This run uses the ASAP7 PDK with modified .lib files. The gates' delay, capacitance and power values were changed, so the results differ from those of the original ASAP7. The other PDK files (.lef, .gds, wire RC) are unchanged.

`src/rtl/output_port_tx.sv`:
```
// rtl/output_port_tx.sv - router output link transmitter: flit FIFO, per-VC on/off throttle, VC ownership tracking
// Optional protocol checker: define TX_PROTOCOL_CHECK_EN to add the sticky err_o output.
module output_port_tx #(
    parameter int VC_NUM         = 2,
    parameter int FLIT_DATA_W    = 32,
    parameter int TX_BUFFER_SIZE = 4,
    localparam int VC_W          = (VC_NUM > 1) ? $clog2(VC_NUM) : 1
) (
    input  logic                   clk,
    input  logic                   rst,
    input  logic                   valid_i,
    input  logic                   head_i,
    input  logic                   tail_i,
    input  logic [VC_W-1:0]        vc_id_i,
    input  logic [FLIT_DATA_W-1:0] data_i,
    output logic                   ready_o,
    input  logic [VC_NUM-1:0]      vc_reserve_i,
    input  logic [VC_NUM-1:0]      on_off_i,
    input  logic [VC_NUM-1:0]      vc_allocatable_i,
    output logic                   valid_flit_o,
    output logic                   head_o,
    output logic                   tail_o,
    output logic [VC_W-1:0]        vc_id_o,
    output logic [FLIT_DATA_W-1:0] data_o,
    output logic [VC_NUM-1:0]      vc_available_o,
    output logic [VC_NUM-1:0]      on_off_o
`ifdef TX_PROTOCOL_CHECK_EN
    ,
    output logic                   err_o
`endif
);

    localparam int PTR_W = $clog2(TX_BUFFER_SIZE);
    localparam int CNT_W = PTR_W + 1;

    typedef enum logic [1:0] {
        ST_IDLE     = 2'd0,
        ST_RESERVED = 2'd1,
        ST_ACTIVE   = 2'd2
    } vc_state_t;

    logic [FLIT_DATA_W-1:0] buf_data [TX_BUFFER_SIZE];
    logic                   buf_head [TX_BUFFER_SIZE];
    logic                   buf_tail [TX_BUFFER_SIZE];
    logic [VC_W-1:0]        buf_vc   [TX_BUFFER_SIZE];

    logic [PTR_W-1:0]  wr_ptr;
    logic [PTR_W-1:0]  rd_ptr;
    logic [CNT_W-1:0]  count;
    logic [VC_NUM-1:0] on_off_q;
    logic [VC_NUM-1:0] alloc_q;
    vc_state_t         vc_state [VC_NUM];

    logic              full;
    logic              push;
    logic              pop;
    logic              pop_tail;
    logic [VC_W-1:0]   pop_vc;
    logic [VC_NUM-1:0] push_vc;
    logic [VC_NUM-1:0] head_push_vc;
    logic [VC_NUM-1:0] tail_pop_vc;

    // Pointers wrap naturally because the depth is a power of two.
    assign full     = (count == CNT_W'(TX_BUFFER_SIZE));
    assign ready_o  = !full;
    assign push     = valid_i && !full;
    assign pop_tail = buf_tail[rd_ptr];
    assign pop_vc   = buf_vc[rd_ptr];
    // Strictly in-order: a blocked head entry stalls every VC behind it.
    assign pop      = (count != '0) && on_off_q[pop_vc];
    assign on_off_o = on_off_q;

    // Decode push/pop events per VC for the ownership FSMs.
    always_comb begin
        push_vc      = '0;
        head_push_vc = '0;
        tail_pop_vc  = '0;
        for (int v = 0; v < VC_NUM; v++) begin
            push_vc[v]      = push && (vc_id_i == VC_W'(v));
            head_push_vc[v] = push_vc[v] && head_i && !tail_i;
            tail_pop_vc[v]  = pop && pop_tail && (pop_vc == VC_W'(v));
        end
    end

    // FIFO storage, pointers and occupancy.
    always_ff @(posedge clk) begin
        if (rst) begin
            wr_ptr <= '0;
            rd_ptr <= '0;
            count  <= '0;
        end else begin
            if (push) begin
                buf_data[wr_ptr] <= data_i;
                buf_head[wr_ptr] <= head_i;
                buf_tail[wr_ptr] <= tail_i;
                buf_vc[wr_ptr]   <= vc_id_i;
                wr_ptr           <= wr_ptr + 1'b1;
            end
            if (pop) begin
                rd_ptr <= rd_ptr + 1'b1;
            end
            case ({push, pop})
                2'b10:   count <= count + 1'b1;
                2'b01:   count <= count - 1'b1;
                default: count <= count;
            endcase
        end
    end

    // Link output registers; payload fields hold when nothing is sent.
    always_ff @(posedge clk) begin
        if (rst) begin
            valid_flit_o <= 1'b0;
            head_o       <= 1'b0;
            tail_o       <= 1'b0;
            vc_id_o      <= '0;
            data_o       <= '0;
        end else begin
            valid_flit_o <= pop;
            if (pop) begin
                head_o  <= buf_head[rd_ptr];
                tail_o  <= buf_tail[rd_ptr];
                vc_id_o <= buf_vc[rd_ptr];
                data_o  <= buf_data[rd_ptr];
            end
        end
    end

    // Downstream feedback sampled every cycle; reset assumes everything open.
    always_ff @(posedge clk) begin
        if (rst) begin
            on_off_q <= '1;
            alloc_q  <= '1;
        end else begin
            on_off_q <= on_off_i;
            alloc_q  <= vc_allocatable_i;
        end
    end

    // Per-VC ownership FSM; a tail pop releases first so a same-cycle reserve re-claims the VC.
    always_ff @(posedge clk) begin
        for (int v = 0; v < VC_NUM; v++) begin
            if (rst) begin
                vc_state[v] <= ST_IDLE;
            end else begin
                case (vc_state[v])
                    ST_IDLE: begin
                        if (vc_reserve_i[v]) vc_state[v] <= ST_RESERVED;
                    end
                    ST_RESERVED: begin
                        if (tail_pop_vc[v])
                            vc_state[v] <= vc_reserve_i[v] ? ST_RESERVED : ST_IDLE;
                        else if (head_push_vc[v])
                            vc_state[v] <= ST_ACTIVE;
                    end
                    ST_ACTIVE: begin
                        if (tail_pop_vc[v])
                            vc_state[v] <= vc_reserve_i[v] ? ST_RESERVED : ST_IDLE;
                    end
                    default: vc_state[v] <= ST_IDLE;
                endcase
            end
        end
    end

    // A VC is offered to the local allocator only when unowned and open downstream.
    always_comb begin
        vc_available_o = '0;
        for (int v = 0; v < VC_NUM; v++) begin
            vc_available_o[v] = (vc_state[v] == ST_IDLE) && alloc_q[v];
        end
    end

`ifdef TX_PROTOCOL_CHECK_EN
    logic proto_err;

    // Flag upstream protocol violations; a VC releasing this cycle counts as idle for reserve.
    always_comb begin
        proto_err = valid_i && full;
        if ((vc_reserve_i & (vc_reserve_i - VC_NUM'(1))) != '0) proto_err = 1'b1;
        for (int v = 0; v < VC_NUM; v++) begin
            if (vc_reserve_i[v] && (vc_state[v] != ST_IDLE) && !tail_pop_vc[v]) proto_err = 1'b1;
            if (push_vc[v]) begin
                if (vc_state[v] == ST_IDLE) proto_err = 1'b1;
                if (head_i && (vc_state[v] == ST_ACTIVE)) proto_err = 1'b1;
                if (!head_i && (vc_state[v] == ST_RESERVED)) proto_err = 1'b1;
            end
        end
    end

    // Sticky error flag, cleared only by reset.
    always_ff @(posedge clk) begin
        if (rst) err_o <= 1'b0;
        else if (proto_err) err_o <= 1'b1;
    end
`endif

endmodule

```
`config.mk`:
```
export PLATFORM = asap7
export DESIGN_NAME = output_port_tx
export DESIGN_NICKNAME = d
export VERILOG_FILES = /design/src/rtl/output_port_tx.sv
export SDC_FILE = /design/constraint.sdc
export NUM_CORES = 1
export LEC_CHECK = 0
export ABC_AREA = 0
export BC_NLDM_LIB_FILES = /design/modified/asap7sc7p5t_AO_RVT_FF_nldm_211120.lib /design/modified/asap7sc7p5t_INVBUF_RVT_FF_nldm_220122.lib /design/modified/asap7sc7p5t_OA_RVT_FF_nldm_211120.lib /design/modified/asap7sc7p5t_SIMPLE_RVT_FF_nldm_211120.lib /design/modified/asap7sc7p5t_SEQ_RVT_FF_nldm_220123.lib
export BUFFER_PORTS_ARGS = -buffer_cell BUFx2_ASAP7_75t_R
export CAP_MARGIN = 20
export CORE_MARGIN = 2
export CORE_UTILIZATION = 40
export CORNER = BC
export CTS_CLUSTER_SIZE = 30
export DETAILED_ROUTE_END_ITERATION = 8
export GPL_TIMING_DRIVEN = 0
export REMOVE_ABC_BUFFERS = 1
export SLEW_MARGIN = 20
export SYNTH_ARGS = -nofsm -noshare
export SYNTH_HDL_FRONTEND = slang
export SYNTH_SLANG_ARGS = --single-unit
```
`constraint.sdc`:
```
# times in ps, capacitances in fF
create_clock -name clk -period 570 [get_ports clk]
set_input_delay 57 -clock clk [delete_from_list [all_inputs] [get_ports clk]]
set_output_delay 57 -clock clk [all_outputs]
set_load 2 [all_outputs]
```
`asap7_excerpts/config.mk`:
```
# From asap7/config.mk (excerpt)
# A value set with ?= is a default, which the design's own settings replace.
export DONT_USE_CELLS          = *x1p*_ASAP7* *xp*_ASAP7*
export DONT_USE_CELLS          += SDF* ICG*
export PLACE_DENSITY ?= 0.60
export MIN_ROUTING_LAYER       ?= M2
export MIN_CLK_ROUTING_LAYER   ?= M4
export MAX_ROUTING_LAYER       ?= M7
```
`asap7_excerpts/tech.lef`:
```
# From asap7/lef/asap7_tech_1x_201209.lef (excerpt)
LAYER M1
  TYPE ROUTING ;
  DIRECTION VERTICAL ;
  PITCH 0.036 ;
  WIDTH 0.018 ;
END M1
LAYER M2
  TYPE ROUTING ;
  DIRECTION HORIZONTAL ;
  WIDTH 0.018 ;
  PITCH 0.045 0.036 ;
END M2
LAYER M3
  TYPE ROUTING ;
  DIRECTION VERTICAL ;
  PITCH 0.036 ;
  WIDTH 0.018 ;
END M3
LAYER M4
  TYPE ROUTING ;
  DIRECTION HORIZONTAL ;
  PITCH 0.048 ;
  WIDTH 0.024 ;
END M4
LAYER M5
  TYPE ROUTING ;
  DIRECTION VERTICAL ;
  PITCH 0.048 ;
  WIDTH 0.024 ;
END M5
LAYER M6
  TYPE ROUTING ;
  DIRECTION HORIZONTAL ;
  PITCH 0.064 ;
  WIDTH 0.032 ;
END M6
LAYER M7
  TYPE ROUTING ;
  DIRECTION VERTICAL ;
  PITCH 0.064 ;
  WIDTH 0.032 ;
  TYPE ROUTING ;
  DIRECTION VERTICAL ;
END M7
# From asap7/lef/asap7sc7p5t_28_R_1x_220121a.lef (excerpt)
SITE asap7sc7p5t
  CLASS CORE ;
  SIZE 0.054 BY 0.270 ;
END asap7sc7p5t
```
`asap7_excerpts/setRC.tcl`:
```
# From asap7/setRC.tcl (excerpt)
# kohm/um and fF/um, for estimates until the routed wires are extracted.
set_layer_rc -layer M2 -resistance 4.62311E-02 -capacitance 1.84542E-01
set_layer_rc -layer M3 -resistance 3.63251E-02 -capacitance 1.53955E-01
set_layer_rc -layer M4 -resistance 2.03083E-02 -capacitance 1.89434E-01
set_layer_rc -layer M5 -resistance 1.93005E-02 -capacitance 1.71593E-01
set_layer_rc -layer M6 -resistance 1.18619E-02 -capacitance 1.76146E-01
set_layer_rc -layer M7 -resistance 1.25311E-02 -capacitance 1.47030E-01
set_wire_rc -signal -resistance 3.23151E-02 -capacitance 1.73323E-01
set_wire_rc -clock -resistance 5.13971E-02 -capacitance 1.44549E-01
```
`asap7_excerpts/modified/cells.lib`:
```
/* Modified .lib (not the original ASAP7 values) */
/* Excerpt of the modified library that the flow read. It holds, for a selection of cell families,
   the type with the most instances after synthesis (run 1). Some cells of the worst setup path
   after layout (run 1) are included. Some of that path's arcs have their delay table, with only the
   index points near the path's slews and loads. Where several tables fit an arc's edges, the
   slowest sets its delay; tables that set no delay on this path are left out. Further tables are
   examples, with their first few index points only. All files have the units and conditions of the
   first. Other cells, attributes and tables are omitted. */
/* /design/modified/asap7sc7p5t_AO_RVT_FF_nldm_211120.lib (modified) */
library (asap7sc7p5t_AO_RVT_FF_nldm_211120) {
  delay_model : table_lookup;
  capacitive_load_unit (1,ff);
  leakage_power_unit : "1pW";
  time_unit : "1ps";
  voltage_unit : "1V";
  nom_voltage : 0.77;
  lu_table_template (delay_template_7x7_x1) {
    variable_1 : input_net_transition;
    variable_2 : total_output_net_capacitance;
  }
  power_lut_template (power_template_7x7_x1) {
    variable_1 : input_transition_time;
    variable_2 : total_output_net_capacitance;
  }
  cell (AO21x1_ASAP7_75t_R) {
    area : 0.08748;
    leakage_power () {
      value : 127.123;
    }
    pin (Y) {
      direction : output;
      function : "(A1 * A2) + (B)";
      timing () {
        related_pin : "A1";
        timing_sense : positive_unate;
        timing_type : combinational;
        cell_rise (delay_template_7x7_x1) {
          index_1 ("5, 10");
          index_2 ("0.72, 1.44, 2.88");
          values ( \
            "10.0905, 11.952, 15.2862", \
            "10.809, 12.6735, 16.0033" \
          );
        }
      }
      internal_power () {
        related_pin : "B";
        when : "(!A1 * !A2)";
        rise_power (power_template_7x7_x1) {
          index_1 ("5, 10, 20");
          index_2 ("0.72, 1.44, 2.88");
          values ( \
            "0.102142, 0.106947, 0.111114", \
            "0.0972372, 0.101191, 0.105504", \
            "0.0943656, 0.0979498, 0.102505" \
          );
        }
      }
    }
    pin (A1) {
      direction : input;
      capacitance : 0.626208;
    }
    pin (A2) {
      direction : input;
      capacitance : 0.640515;
    }
    pin (B) {
      direction : input;
      capacitance : 0.640808;
    }
  }
}
/* /design/modified/asap7sc7p5t_INVBUF_RVT_FF_nldm_220122.lib (modified) */
library (asap7sc7p5t_INVBUF_RVT_FF_nldm_211120) {
  lu_table_template (delay_template_7x7_x1) {
    variable_1 : input_net_transition;
    variable_2 : total_output_net_capacitance;
  }
  cell (BUFx2_ASAP7_75t_R) {
    area : 0.0729;
    leakage_power () {
      value : 119.161;
    }
    pin (Y) {
      direction : output;
      function : "A";
      timing () {
        related_pin : "A";
        timing_sense : positive_unate;
        timing_type : combinational;
        cell_rise (delay_template_7x7_x1) {
          index_1 ("5, 10, 20");
          index_2 ("1.44, 2.88, 5.76");
          values ( \
            "12.1913, 14.3885, 18.2846", \
            "13.6562, 15.8478, 19.7462", \
            "16.2523, 18.4302, 22.3187" \
          );
        }
      }
    }
    pin (A) {
      direction : input;
      capacitance : 0.721303;
    }
  }
  cell (INVx1_ASAP7_75t_R) {
    area : 0.04374;
    leakage_power () {
      value : 83.4975;
    }
    pin (Y) {
      direction : output;
      function : "!A";
      timing () {
        related_pin : "A";
        timing_sense : negative_unate;
        timing_type : combinational;
        cell_fall (delay_template_7x7_x1) {
          index_1 ("40, 80");
          index_2 ("11.52, 23.04, 46.08");
          values ( \
            "44.9976, 74.219, 132.579", \
            "58.3385, 88.1284, 147.034" \
          );
        }
      }
    }
    pin (A) {
      direction : input;
      capacitance : 0.663205;
    }
  }
}
/* /design/modified/asap7sc7p5t_OA_RVT_FF_nldm_211120.lib (modified) */
library (asap7sc7p5t_OA_RVT_FF_nldm_211120) {
  lu_table_template (delay_template_7x7_x1) {
    variable_1 : input_net_transition;
    variable_2 : total_output_net_capacitance;
  }
  cell (OA211x2_ASAP7_75t_R) {
    area : 0.11664;
    leakage_power () {
      value : 213.148;
    }
    pin (Y) {
      direction : output;
      function : "(A1 * B * C) + (A2 * B * C)";
      timing () {
        related_pin : "B";
        timing_sense : positive_unate;
        timing_type : combinational;
        when : "(A1 * A2 * C)";
        cell_fall (delay_template_7x7_x1) {
          index_1 ("5, 10");
          index_2 ("1.44, 2.88");
          values ( \
            "28.6394, 31.8638", \
            "30.413, 33.6337" \
          );
        }
      }
      timing () {
        related_pin : "C";
        timing_sense : positive_unate;
        timing_type : combinational;
        when : "(A1 * A2 * B)";
        cell_fall (delay_template_7x7_x1) {
          index_1 ("80, 160, 320");
          index_2 ("1.44, 2.88, 5.76");
          values ( \
            "57.2376, 60.7227, 66.0932", \
            "76.8445, 80.6786, 86.5383", \
            "106.125, 110.439, 117.056" \
          );
        }
      }
    }
    pin (A1) {
      direction : input;
      capacitance : 0.519519;
    }
    pin (A2) {
      direction : input;
      capacitance : 0.547602;
    }
    pin (B) {
      direction : input;
      capacitance : 0.419536;
    }
    pin (C) {
      direction : input;
      capacitance : 0.429371;
    }
  }
}
/* /design/modified/asap7sc7p5t_SIMPLE_RVT_FF_nldm_211120.lib (modified) */
library (asap7sc7p5t_SIMPLE_RVT_FF_nldm_250407) {
  lu_table_template (delay_template_7x7) {
    variable_1 : input_net_transition;
    variable_2 : total_output_net_capacitance;
  }
  power_lut_template (power_template_7x7) {
    variable_1 : input_transition_time;
    variable_2 : total_output_net_capacitance;
  }
  cell (AND2x2_ASAP7_75t_R) {
    area : 0.08748;
    cell_leakage_power : 144.395;
    leakage_power () {
      value : 144.395;
    }
    pin (Y) {
      direction : output;
      function : "(A * B)";
      timing () {
        related_pin : "A";
        timing_sense : positive_unate;
        timing_type : combinational;
        cell_rise (delay_template_7x7) {
          index_1 ("5, 10, 20");
          index_2 ("1.44, 2.88");
          values ( \
            "11.288, 13.2209", \
            "12.0415, 13.9725", \
            "13.3861, 15.3274" \
          );
        }
      }
    }
    pin (A) {
      direction : input;
      capacitance : 0.469387;
    }
    pin (B) {
      direction : input;
      capacitance : 0.478919;
    }
  }
  cell (NAND2x1_ASAP7_75t_R) {
    area : 0.08748;
    cell_leakage_power : 110.995;
    leakage_power () {
      value : 110.995;
    }
    pin (Y) {
      direction : output;
      function : "(!A) + (!B)";
      timing () {
        related_pin : "A";
        timing_sense : negative_unate;
        timing_type : combinational;
        cell_rise (delay_template_7x7) {
          index_1 ("5, 10");
          index_2 ("0.72, 1.44, 2.88");
          values ( \
            "8.29779, 10.4402, 14.6048", \
            "10.0516, 12.2068, 16.3997" \
          );
        }
      }
    }
    pin (A) {
      direction : input;
      capacitance : 1.19767;
    }
    pin (B) {
      direction : input;
      capacitance : 1.19941;
    }
  }
  cell (NOR2x1_ASAP7_75t_R) {
    area : 0.08748;
    cell_leakage_power : 64.6808;
    leakage_power () {
      value : 64.6808;
    }
    pin (Y) {
      direction : output;
      function : "(!A * !B)";
      timing () {
        related_pin : "A";
        timing_sense : negative_unate;
        timing_type : combinational;
        cell_rise (delay_template_7x7) {
          index_1 ("5, 10");
          index_2 ("0.72, 1.44, 2.88");
          values ( \
            "4.59917, 5.87965, 8.38411", \
            "5.42528, 6.74663, 9.26362" \
          );
        }
      }
      internal_power () {
        related_pin : "B";
        rise_power (power_template_7x7) {
          index_1 ("5, 10, 20");
          index_2 ("0.72, 1.44");
          values ( \
            "0.378805, 0.387559", \
            "0.369072, 0.376332", \
            "0.367352, 0.371036" \
          );
        }
      }
    }
    pin (A) {
      direction : input;
      capacitance : 1.10033;
    }
    pin (B) {
      direction : input;
      capacitance : 1.11523;
    }
  }
  cell (OR3x1_ASAP7_75t_R) {
    area : 0.08748;
    cell_leakage_power : 133.964;
    leakage_power () {
      value : 133.964;
    }
    pin (Y) {
      direction : output;
      function : "(A) + (B) + (C)";
      timing () {
        related_pin : "B";
        timing_sense : positive_unate;
        timing_type : combinational;
        cell_fall (delay_template_7x7) {
          index_1 ("5, 10, 20");
          index_2 ("0.72, 1.44, 2.88");
          values ( \
            "12.8753, 14.5935, 17.4466", \
            "13.5841, 15.2978, 18.1474", \
            "15.0581, 16.7704, 19.6261" \
          );
        }
      }
    }
    pin (A) {
      direction : input;
      capacitance : 0.692917;
    }
    pin (B) {
      direction : input;
      capacitance : 0.649978;
    }
    pin (C) {
      direction : input;
      capacitance : 0.685044;
    }
  }
  cell (XNOR2x1_ASAP7_75t_R) {
    area : 0.17496;
    cell_leakage_power : 258.066;
    leakage_power () {
      value : 258.066;
    }
    pin (Y) {
      direction : output;
      function : "(A * B) + (!A * !B)";
      timing () {
        related_pin : "A";
        timing_sense : non_unate;
        timing_type : combinational;
        cell_rise (delay_template_7x7) {
          index_1 ("5, 10");
          index_2 ("0.72, 1.44, 2.88");
          values ( \
            "8.52541, 10.8034, 15.1809", \
            "10.3288, 12.5639, 16.9378" \
          );
        }
      }
    }
    pin (A) {
      direction : input;
      capacitance : 1.36179;
    }
    pin (B) {
      direction : input;
      capacitance : 1.37638;
    }
  }
}
/* /design/modified/asap7sc7p5t_SEQ_RVT_FF_nldm_220123.lib (modified) */
library (asap7sc7p5t_SEQ_RVT_FF_nldm_220123) {
  lu_table_template (delay_template_7x7) {
    variable_1 : input_net_transition;
    variable_2 : total_output_net_capacitance;
  }
  power_lut_template (passive_power_template_7x1) {
    variable_1 : input_transition_time;
  }
  cell (DFFHQNx1_ASAP7_75t_R) {
    area : 0.2916;
    leakage_power () {
      value : 218.512;
    }
    pin (QN) {
      direction : output;
      function : "IQN";
    }
    pin (CLK) {
      direction : input;
      capacitance : 0.433268;
      internal_power () {
        when : "(!D * !QN)";
        fall_power (passive_power_template_7x1) {
          index_1 ("5, 10, 20");
          values ( \
            "0.401466, 0.398225, 0.395341" \
          );
        }
      }
    }
    pin (D) {
      direction : input;
      capacitance : 0.51572;
    }
    ff (IQN,IQNN) {
      clocked_on : "CLK";
      next_state : "!D";
    }
  }
  cell (DFFHQNx2_ASAP7_75t_R) {
    area : 0.30618;
    pin (QN) {
      direction : output;
      function : "IQN";
      timing () {
        related_pin : "CLK";
        timing_sense : non_unate;
        timing_type : rising_edge;
        cell_rise (delay_template_7x7) {
          index_1 ("10, 20");
          index_2 ("5.76, 11.52, 23.04, 46.08");
          values ( \
            "54.0131, 64.5225, 82.2479, 115.068", \
            "56.7294, 67.2273, 84.9635, 117.78" \
          );
        }
      }
    }
    pin (CLK) {
      direction : input;
      capacitance : 0.433226;
    }
    pin (D) {
      direction : input;
      capacitance : 0.515889;
    }
    ff (IQN,IQNN) {
      clocked_on : "CLK";
      next_state : "!D";
    }
  }
}
```
# results with the modified .lib
; ---- Cells and area after synthesis (run 1), for the excerpt's cell types
[synth_cells_by_type]
columns = cell_type, count, total_area_um2
row1 = DFFHQNx1, 193, 56.279
row2 = NOR2x1, 147, 12.860
row3 = AO21x1, 142, 12.422
row4 = INVx1, 120, 5.249
row5 = OA211x2, 106, 12.364
row6 = NAND2x1, 75, 6.561
row7 = BUFx2, 61, 4.447
row8 = OR3x1, 37, 3.237
row9 = AND2x2, 13, 1.137
row10 = XNOR2x1, 2, 0.350
row11 = other types (21), 53, 6.269
row12 = total, 949, 121.174

; ---- Cell delays on the worst setup path of the routed design (run 1)
; Loads are pin plus wire capacitance. Wire resistance can move a delay away from a plain table lookup.
[layout_path_start]
path_kind = register -> register
launch_clk_at_ps = 63.1
[layout_path_arcs]
columns = cell_type, pins, edge_in_out, wire_delay_in_ps, input_slew_ps, fanout, load_fF, cell_delay_ps, out_arrival_ps
row1 = DFFHQNx2, CLK -> QN, rise -> rise, 0.0, 12.0, 22, 19.89, 76.2, 139.3
row2 = INVx1, A -> Y, rise -> fall, 4.1, 79.1, 28, 20.65, 80.0, 223.5
row3 = OA211x2, C -> Y, fall -> fall, 4.7, 129.9, 1, 0.72, 67.6, 295.8
row4 = OR3x1, B -> Y, fall -> fall, 0.1, 14.4, 1, 0.75, 14.3, 310.1
row5 = OA211x2, B -> Y, fall -> fall, 0.1, 5.9, 1, 0.56, 27.0, 337.2
[layout_path_end]
t_arrival_ps = 337.2
required_ps = 629.3
path_slack_ps = 292.1

# results with the modified .lib
==> impl_metrics.py, run 1 <==
metrics = {
    "run_status": {
        "outcome": "completed",
    },
    "cts": {
        "cts_root_buf": "BUFx4",
        "clkSinkCount": 193,
        "worstSkewPairLatency_ps": 64,
        "clk_pin_slew_worst_setup_hold_paths_ps": 16,
        "cts_buffer_depth": 2,
        "tritoncts": "done",
        "cts-buffers-inserted": 17,
        "number_of_gates_resized_after_cts": 0,
        "cts_max_level": 4,
    },
    "sta": {
        "post-route-worst-setup-slack_ps": 292,
        "timing.final.crit_period_ps": 278,
        "fin_crit_sh_pct": 48.8,
        "final_hold_viol_count": 0,
        "slew_of_the_pin_with_the_lowest_slew_margin_ps": 151,
        "drv_slew": 0,
        "slew_headroom_pct": 52.8,
        "setup-violations-final": 0,
        "maxClockFrequency_mhz": 3600,
        "skew_ps": 4.03,
        "fin_hold_ws_ps": 3.43,
        "grt_setup_unrepaired": "no",
        "tns_ps": 0,
    },
    "placed_design": {
        "dp_hpwl_mm": 1.50,
        "placement.io_buffers": 84,
        "place_congestion": 0.510,
        "preCtsSetupSlack_ps": 271,
    },
    "routing": {
        "avgViaCountPerCell": 6.72,
        "post_drt_wl_per_cell_microns": 2.02,
        "routed_wl_m3_mm": 1.03,
        "detailed_routing_iterations_pass_1": 4,
        "drc": 0,
        "vias_after_detailed_routing": 7700,
        "drt_first_iter_violations": 150,
        "route.m4.wl_microns": 164,
        "postRouteWirelength_mm": 2.31,
        "route.antenna.remaining_nets": 0,
        "routedLengthm2_mm": 1.04,
    },
    "critical_path": {
        "worst_path_dominant_cell_family": "compound AO/OA/AOI/OAI gates",
        "cp_buf_inv_count": 1,
        "critPathLaunchType": "flop",
        "critPathMaxStageDelay_ps": 80,
        "critPathKind": "reg -> reg",
        "cell_with_the_biggest_individual_delay_on_the_critical_path": "INVx1",
        "crit_path_cell_chain": "INVx1 -> OA211x2 -> OR3x1 -> OA211x2",
        "critPathMostFrequentCell": "OA211x2",
        "critPathRequiredTime_ps": 629,
        "regToRegSetupSlack_ps": 292,
        "endpoint_arrival_time_on_the_critical_path_ps": 337,
        "timing.critical_path.to_type": "flop",
        "cp_max_fo": 28,
    },
    "cells_and_area": {
        "nets": 1050,
        "flow.area_growth_from_synthesis_pct": 12.4,
        "multi_input_area_sq_um": 54.5,
        "final_core_util_pct": 46.2,
        "antennaDiodeCount": 0,
        "drive_gt1_share_pct": 27.1,
        "area.sequential_sq_um": 56.3,
        "fillers": 1533,
    },
    "job": {
        "number_of_maximum_capacitance_constraint_violations": 0,
    },
    "floorplan": {
        "io_pins": 85,
        "chipHeight_microns": 21.4,
        "die_w_microns": 21.4,
        "die_area_sq_um": 458,
        "core_sq_um": 295,
        "initial_utilization_pct": 41.1,
        "core.rowCount": 63,
    },
    "pwr": {
        "cellLeakagePower_nw": 131,
        "max_rail_drop_vdd_uv": 2810,
        "power_per_cell_area_mw_per_mm2": 11100,
    },
    "synth": {
        "postSynthCellCount": 949,
        "synth.yosys.seq_area_share_pct": 46.4,
        "synth-main-ff-cell": "DFFHQNx1",
        "synthesis.area_sq_um": 121,
        "yosysUniqueCellTypes": 31,
        "yosysWarnings": 1,
        "ys_async_sr_fraction_pct": 0,
        "post_synthesis_register_bit_count": 193,
        "postSynthAreaPerCell_sq_um": 0.128,
    },
    "hold_path": {
        "hold_path_class": "in -> reg",
    },
    "global_routing": {
        "grt_pass1_vias": 7035,
        "global_route_wire_length_before_repair_mm": 3.63,
        "gr-total-overflow": 0,
        "grt_max_degree": 45,
        "grt_use_total_pct": 6.18,
    },
}
## layout make-up
class,instances,share of cell area [%]
clock buffer,21,3.35
clock inverter,11,0.932
timing repair buffer,104,7.71
inverter,121,3.91
multi-input combinational,569,40.0
tap,126,2.70
sequential,193,41.4
## per-stage QoR
step,instance area [sq um],cells,total power (W)
4_1_cts,136,1141,0.00153
2_1_floorplan,116,883,0.00107
3_3_place_gp,126,1093,0.00120
3_5_place_dp,130,1105,0.00119
6_report,136,1145,0.00151
5_1_grt,136,1145,0.00159
## where the power goes
| group | internal, W | switching [W] |
|---|---|---|
| registers | 0.000449 | 0.000130 |
| logic | 0.000280 | 0.000323 |
| clock network | 0.000142 | 0.000186 |
## worst paths after layout
| check | cells past startpoint | startpoint | to |
|---|---|---|---|
| worst min-delay path | 2 | data_i[4] | buf_data[0][4] |
| worst max-delay path | 4 | rd_ptr[0] | data_o[25] |
| worst max register to register | 4 | rd_ptr[0] | data_o[25] |
| worst min register to register | 2 | buf_data[2][28] | buf_data[2][28] |
## cells in the final DEF, fill, tap and decap left out, drive strengths merged
| cell type | count |
|---|---|
| XNOR2 | 4 |
| AO211 | 2 |
| OR5 | 1 |
| OR4 | 4 |
| OR3 | 37 |
| AO32 | 1 |
| OA21 | 5 |
| OR2 | 6 |
| NOR2 | 147 |
| OA211 | 106 |
| DFFHQN | 193 |
| AOI221 | 1 |
| OAI21 | 2 |
| AO21 | 143 |
| NAND2 | 75 |
| AOI211 | 3 |
| AND3 | 10 |
| CKINVDC | 2 |
| AND4 | 4 |
| OAI22 | 1 |
| AND5 | 1 |
| NOR3 | 1 |
| AND2 | 15 |
| INV | 130 |
| BUF | 125 |
## cells by family (layout without fill, tap and decap cells)
| kind of cell | count (synthesis) | in the layout | synth area share, % |
|---|---|---|---|
| compound gates | 264 | 264 | 22.4 |
| flops | 193 | 193 | 46.4 |
| buf+inv | 187 | 257 | 8.62 |
| xor+xnor | 4 | 4 | 0.553 |
| simple gates | 301 | 301 | 22.0 |
## routing by layer
| metal | vias up | share of wire, % | track usage (%) |
|---|---|---|---|
| M1 | 3231 | - | - |
| M3 | 265 | 45 | 11.5 |
| M5 | 0 | 3.2 | 1.70 |
| M4 | 64 | 7.1 | 2.30 |
| M7 | - | 0 | 0 |
| M6 | 0 | 0 | 0 |
| M2 | 4140 | 45 | 14.7 |
## sequential cells by signal (all words and copies together), names as in the netlist, 3 cells and up, named ones only
name      count
data_o       32
vc_state      4
buf_data    128
buf_tail      4
buf_head      4
buf_vc        4
count         3
## worst reg2reg max path: stages, from the launching register on
cell and delay (ps):
DFFHQNx2 76, INVx1 84, OA211x2 72, OR3x1 14, OA211x2 27
## cell usage after synthesis, types with 4 or more instances
cell type	count	area share (%)
OR3x1	37	2.7
AND2x2	13	0.94
OA211x2	106	10
NOR2x1	147	11
OA21x2	5	0.42
AO21x1	142	10
BUFx2	61	3.7
DFFHQNx1	193	46
AND4x1	4	0.34
OR2x2	6	0.43
NAND2x1	75	5.4
OR4x1	4	0.34
INVx1	120	4.3
AND3x1	10	0.72
## repair_timing
item,CTS,global route
setup buffers,0,0
endpoints found under the setup margin,0,0
hold buffers,4,4
hold endpoints to repair,4,5
No activity file was read; power rests on OpenSTA's default activity.
==> run 2: changes to the inputs <==
- clock period: 570 -> 230 ps (I/O delays scaled with it)
# results with the modified .lib
==> run 2 against run 1 <==
Compared with the run above: the run now ends with negative setup slack unresolved; total power rose to 2.6 times the previous value; sequential share of layout area shrank 3.4 points; non-clock buffer count increased by 156; largest power group unchanged; first-iteration DRC count is 11% lower; via count rose by 12%; critical endpoint is now buf_data[3][30]; routed wire length increased by 13%; combinational power increased to 2.7 times the previous value; sequential power grew 150%; critical path type unchanged.
==> impl_metrics.py, run 2 (synthesis gave the netlist of run 1 again) <==
metrics = {
    "cells_and_area": {
        "fillers": 1606,
        "antennaDiodeCount": 0,
        "nets": 1211,
        "multi_input_area_sq_um": 55.4,
        "drive_gt1_share_pct": 37.5,
        "largest_register_ffs": 128,
        "largest_registers": "buf_data x128, data_o x32",
        "final_common_cell": "BUFx2",
        "area.sequential_sq_um": 56.4,
        "flow.area_growth_from_synthesis_pct": 22.7,
        "final_cell_mix": "243 x BUFx2, 188 x DFFHQNx1, 147 x NOR2x1",
        "largest_register": "buf_data",
        "finish.instance_area_sq_um": 149,
    },
    "global_routing": {
        "global_route_wire_length_before_repair_mm": 3.90,
        "gr-total-overflow": 0,
        "grt_pass1_vias": 7794,
        "grt_max_degree": 45,
        "grt_use_total_pct": 6.56,
    },
    "sta": {
        "timing.final.crit_period_ps": 233,
        "post-route-worst-setup-slack_ps": -3.29,
        "drv_slew": 0,
        "final_hold_viol_count": 0,
        "slew_headroom_pct": 64.6,
        "fin_hold_ws_ps": 2.17,
        "maxClockFrequency_mhz": 4290,
        "fin_crit_sh_pct": 101,
        "skew_ps": 4.57,
        "setup-violations-final": 3,
        "slew_of_the_pin_with_the_lowest_slew_margin_ps": 113,
        "grt_setup_unrepaired": "yes",
    },
    "cts": {
        "cts-buffers-inserted": 17,
        "worstSkewPairLatency_ps": 67,
        "clk_pin_slew_worst_setup_hold_paths_ps": 17,
        "tritoncts": "done",
        "cts_max_level": 4,
        "clkSinkCount": 193,
        "cts_buffer_depth": 2,
        "cts_root_buf": "BUFx4",
    },
    "pwr": {
        "power.share.switching_pct": 42.7,
        "pwr-share-clk_pct": 21.1,
        "max_rail_drop_vdd_uv": 6250,
        "internal_power_w": 0.00221,
        "total_power_w": 0.00386,
        "power_per_cell_area_mw_per_mm2": 26000,
        "comb_power_share_pct": 41.8,
        "seq_power_share_pct": 37.1,
        "cellLeakagePower_nw": 143,
        "power.switching_w": 0.00165,
    },
    "hold_path": {
        "whs_path_depth": 5,
        "hold_path_startpoint": "data_i[5]",
        "hold_path_class": "in -> reg",
        "hold_end": "buf_data[2][5]",
    },
    "floorplan": {
        "initial_utilization_pct": 41.1,
        "core_sq_um": 295,
        "core.rowCount": 63,
        "chipHeight_microns": 21.4,
        "die_w_microns": 21.4,
        "die_area_sq_um": 458,
        "io_pins": 85,
    },
    "critical_path": {
        "regToRegEndpoint": "buf_data[3][30]",
        "timing.critical_path.to_type": "flop",
        "regToRegSetupSlack_ps": -3,
        "cell_with_the_biggest_individual_delay_on_the_critical_path": "DFFHQNx2",
        "critPathMaxStageDelay_ps": 56,
        "crit_path_cell_chain": "NAND2x2 -> OAI21x1 -> NOR2x1 -> AND2x4 -> BUFx24 -> NOR2x1 -> AO21x1 -> BUFx2",
        "critPathMostFrequentCell": "NOR2x1",
        "r2r.worst_path.cells": 8,
        "critPathKind": "reg -> reg",
        "critPathRequiredTime_ps": 290,
        "regToRegStartpoint": "count[1]",
        "endpoint_arrival_time_on_the_critical_path_ps": 294,
        "cp_max_fo": 38,
        "critPathLaunchType": "flop",
    },
    "routing": {
        "drt_first_iter_violations": 133,
        "post_drt_wl_per_cell_microns": 2.00,
        "drc": 0,
        "postRouteWirelength_mm": 2.61,
        "detailed_routing_iterations_pass_1": 3,
        "vias_after_detailed_routing": 8639,
        "avgViaCountPerCell": 6.61,
        "route.antenna.remaining_nets": 0,
    },
    "placed_design": {
        "place_congestion": 0.510,
        "placement.cell_area_sq_um": 130,
        "placement.io_buffers": 84,
        "dp_hpwl_mm": 1.50,
        "preCtsSetupSlack_ps": -59.5,
    },
    "run_status": {
        "violations": "negative setup slack",
        "outcome": "finished with violations",
    },
    "job": {
        "number_of_maximum_capacitance_constraint_violations": 0,
    },
}
[run 2: how the worst max path moves through the flow]
stage               startpoint         endpoint  slack (ps)  cells past startpoint
floorplan            rd_ptr[1]        data_o[0]        -250                      4
detailed placement   rd_ptr[0]        data_o[4]         -59                      4
finish                count[1]  buf_data[3][30]          -3                      8
CTS                       flop             flop        -0.3                      6
global route          count[1]   buf_data[3][3]          -5                      8
global placement     rd_ptr[1]        data_o[1]        -364                      4
[run 2: per-layer routing]
layer | wire, microns | GRT usage, % | up-vias
M2 | 1150 | 15.6 | 4688
M6 | 0 | 0 | 0
M7 | 0 | 0 | -
M1 | - | - | 3566
M3 | 1220 | 13.0 | 327
M5 | 53 | 1.37 | 0
M4 | 183 | 1.88 | 58
[run 2: stage by stage]
| step | TNS [ps] | std cells | utilization (%) |
|---|---|---|---|
| floorplan | -12064 | 883 | - |
| detailed placement | -2728 | 1105 | 44.0 |
| global placement | -25487 | 1093 | 42.7 |
| finish | -9.13 | 1306 | 50.4 |
| global route | -14.3 | 1306 | 50.4 |
| CTS | -0.299 | 1297 | 50.1 |
[run 2: power by group through the flow]
| stage | combinational (W) | clock (W) | sequential [W] |
|---|---|---|---|
| floorplan | 0.00118 | 0 | 0.00148 |
| global placement | 0.00147 | 0 | 0.00152 |
| detailed placement | 0.00150 | 0 | 0.00146 |
| CTS | 0.00160 | 0.000830 | 0.00144 |
| global route | 0.00173 | 0.000864 | 0.00146 |
| finish | 0.00161 | 0.000817 | 0.00143 |
[run 2: what timing repair did]
action / in CTS / in global routing
gates cloned: 1 / 4
hold buffers: 159 / 0
endpoints found under the setup margin: 78 / 50
gates resized for setup: 11 / 1
hold endpoints to repair: 151 / 0
setup buffers: 0 / 5
pin swaps: 8 / 4
[run 2: critical path, delay by kind of cell, from the launching register on]
family / cells / cell delay [ps]
AND/OR/NAND/NOR: 4 / 72
flip-flops: 1 / 56
buffers and inverters: 2 / 41
AO/OA/AOI/OAI: 2 / 31
[run 2: area by class of cell]
class	count	area share, %
multi-input cells	574	37.3
clock inverters	11	0.853
clock buffers	21	3.07
flip-flops and latches	193	37.9
well taps	126	2.47
repair buffers	260	14.8
inverters	121	3.60
==> run 3: changes to the inputs <==
- clock period: 230 -> 290 ps (I/O delays scaled with it)
# results with the modified .lib
==> run 3 against run 2 <==
Compared with the run above: clock power is 21% lower; sequential power fell by 20%; largest power group unchanged; the flow now finishes without violations; register-to-register slack improved by 31 ps; highest routed layer unchanged; count of clock-buffer cells in the layout unchanged; worst setup slack gained 31 ps; total power fell by 22%; critical endpoint is now count[0]; die area stayed put; combinational power decreased by 22%; global-route usage fell by 0.13 points.
==> impl_metrics.py, run 3 (synthesis gave the netlist of run 1 again) <==
metrics = {
    "run_status": {
        "outcome": "completed",
    },
    "cts": {
        "cts_max_level": 4,
        "postCtsSetupBuffers": 0,
        "cts_buffer_depth": 2,
        "cts_root_buf": "BUFx4",
        "cts-buffers-inserted": 17,
        "clkSinkCount": 193,
        "worstSkewPairLatency_ps": 67,
        "clk_pin_slew_worst_setup_hold_paths_ps": 12,
        "tritoncts": "done",
    },
    "floorplan": {
        "chipHeight_microns": 21.4,
        "initial_utilization_pct": 41.1,
        "die_area_sq_um": 458,
        "die_w_microns": 21.4,
        "io_pins": 85,
        "core.rowCount": 63,
        "core_sq_um": 295,
    },
    "critical_path": {
        "critPathKind": "reg -> reg",
        "cp_max_fo": 39,
        "cp_buf_inv_count": 1,
        "timing.critical_path.to_type": "flop",
        "critPathRequiredTime_ps": 344,
        "cell_with_the_biggest_individual_delay_on_the_critical_path": "OA211x2",
        "crit_path_cell_chain": "INVx3 -> AO211x2 -> AO21x2 -> OA211x2 -> XNOR2x1 -> AND2x2",
        "critPathMaxStageDelay_ps": 72,
        "regToRegSetupSlack_ps": 28,
        "worst_path_dominant_cell_family": "compound AO/OA/AOI/OAI gates",
        "endpoint_arrival_time_on_the_critical_path_ps": 316,
        "regToRegEndpoint": "count[0]",
        "critPathLaunchType": "flop",
        "r2r.worst_path.cells": 6,
    },
    "sta": {
        "fin_hold_ws_ps": 2.71,
        "timing.final.crit_period_ps": 262,
        "slew_of_the_pin_with_the_lowest_slew_margin_ps": 148,
        "setup-violations-final": 0,
        "fin_crit_sh_pct": 90.4,
        "grt_setup_unrepaired": "no",
        "maxClockFrequency_mhz": 3810,
        "final_hold_viol_count": 0,
        "slew_headroom_pct": 53.7,
        "skew_ps": 5.11,
        "drv_slew": 0,
        "post-route-worst-setup-slack_ps": 27.8,
    },
    "cells_and_area": {
        "drive_gt1_share_pct": 36.4,
        "final_common_cell": "BUFx2",
        "final_cell_mix": "239 x BUFx2, 191 x DFFHQNx1, 147 x NOR2x1",
        "number_of_standard_cells_in_the_layout_taps_in_and_fillers_out": 1292,
        "largest_register": "buf_data",
        "nets": 1197,
        "largest_register_ffs": 128,
        "antennaDiodeCount": 0,
        "final_core_util_pct": 49.8,
        "flow.area_growth_from_synthesis_pct": 21.2,
        "largest_registers": "buf_data x128, data_o x32",
    },
    "routing": {
        "drc": 0,
        "routed_wl_m3_mm": 1.13,
        "post_drt_wl_per_cell_microns": 1.86,
        "postRouteWirelength_mm": 2.41,
        "drt_first_iter_violations": 143,
        "detailed_routing_iterations_pass_1": 3,
        "vias_after_detailed_routing": 8368,
        "route.m4.wl_microns": 142,
        "routedLengthm2_mm": 1.08,
        "route.antenna.remaining_nets": 0,
        "avgViaCountPerCell": 6.48,
        "top_metal_layer_carrying_routed_signals": "M5",
    },
    "hold_path": {
        "whs_path_depth": 4,
        "hold_path_class": "in -> reg",
        "hold_path_startpoint": "data_i[25]",
        "hold_end": "buf_data[3][25]",
    },
    "placed_design": {
        "place_congestion": 0.510,
        "placement.io_buffers": 84,
        "post-place-cells": 1105,
        "preCtsSetupSlack_ps": 0.500,
        "dp_hpwl_mm": 1.50,
    },
    "global_routing": {
        "grt_pass1_vias": 7740,
        "grt_max_degree": 45,
        "global_route_wire_length_before_repair_mm": 3.84,
        "gr-total-overflow": 0,
        "grt_use_total_pct": 6.43,
    },
    "pwr": {
        "cellLeakagePower_nw": 140,
        "total_power_w": 0.00303,
        "max_rail_drop_vdd_uv": 5270,
        "power_per_cell_area_mw_per_mm2": 20600,
    },
    "job": {
        "number_of_maximum_capacitance_constraint_violations": 0,
    },
}
run 3: changes by cell type in the layout (fill, tap and decap cells not counted), sizes merged:
| cell | before | now |
|---|---|---|
| AND3 | 12 | 10 |
| AND4 | 5 | 4 |
| BUF | 281 | 272 |
| OA211 | 108 | 106 |
run 3: tightest hold or removal path, cell delays in order:
cell,delay [ps]
BUFx2,11
BUFx2,12
BUFx2,14
AO21x1,12
run 3: cell type report:
type                    instances  area [sq um]
flip-flops and latches        193          56.3
repair buffers                251          21.2
clock inverters                11          1.27
fillers                      1600           148
inverters                     121          5.34
clock buffers                  21          4.56
multi-input cells             569          54.5
well taps                     126          3.67
run 3: where the power goes:
part           leakage (nW)  internal, W  switching, W  total, W
Clock                  7.57     0.000279      0.000366  0.000644
Sequential             43.2     0.000882      0.000255   0.00114
Combinational          89.2     0.000588      0.000662   0.00125
run 3: worst max path at each step:
stage / from / endpoint / slack, ps / cells past startpoint
after floorplan: rd_ptr[1] / data_o[0] / -190 / 4
after global placement: rd_ptr[1] / data_o[1] / -304 / 4
after detailed placement: rd_ptr[0] / data_o[4] / 0.5 / 4
after CTS: rd_ptr[0] / data_o[25] / 6 / 4
after global routing: flop / count[0] / 18 / 6
final: flop / count[0] / 28 / 6
run 3: per-stage QoR:
| stage | setup TNS [ps] | area (sq um) |
|---|---|---|
| CTS | 0 | 147 |
| global route | 0 | 147 |
| floorplan | -5035 | 116 |
| global placement | -16987 | 126 |
| finish | 0 | 147 |
| detailed placement | 0 | 130 |
run 3: what timing repair did:
item,CTS,global route
hold endpoints to repair,150,0
setup endpoints to repair,0,26
gates resized for setup,0,1
hold buffers,155,0
run 3: routing by layer:
metal / vias to the layer above / track usage (%)
M7: - / 0
M6: 0 / 0
M5: 0 / 1.34
M4: 56 / 1.90
M3: 275 / 12.7
M2: 4512 / 15.3
M1: 3525 / -
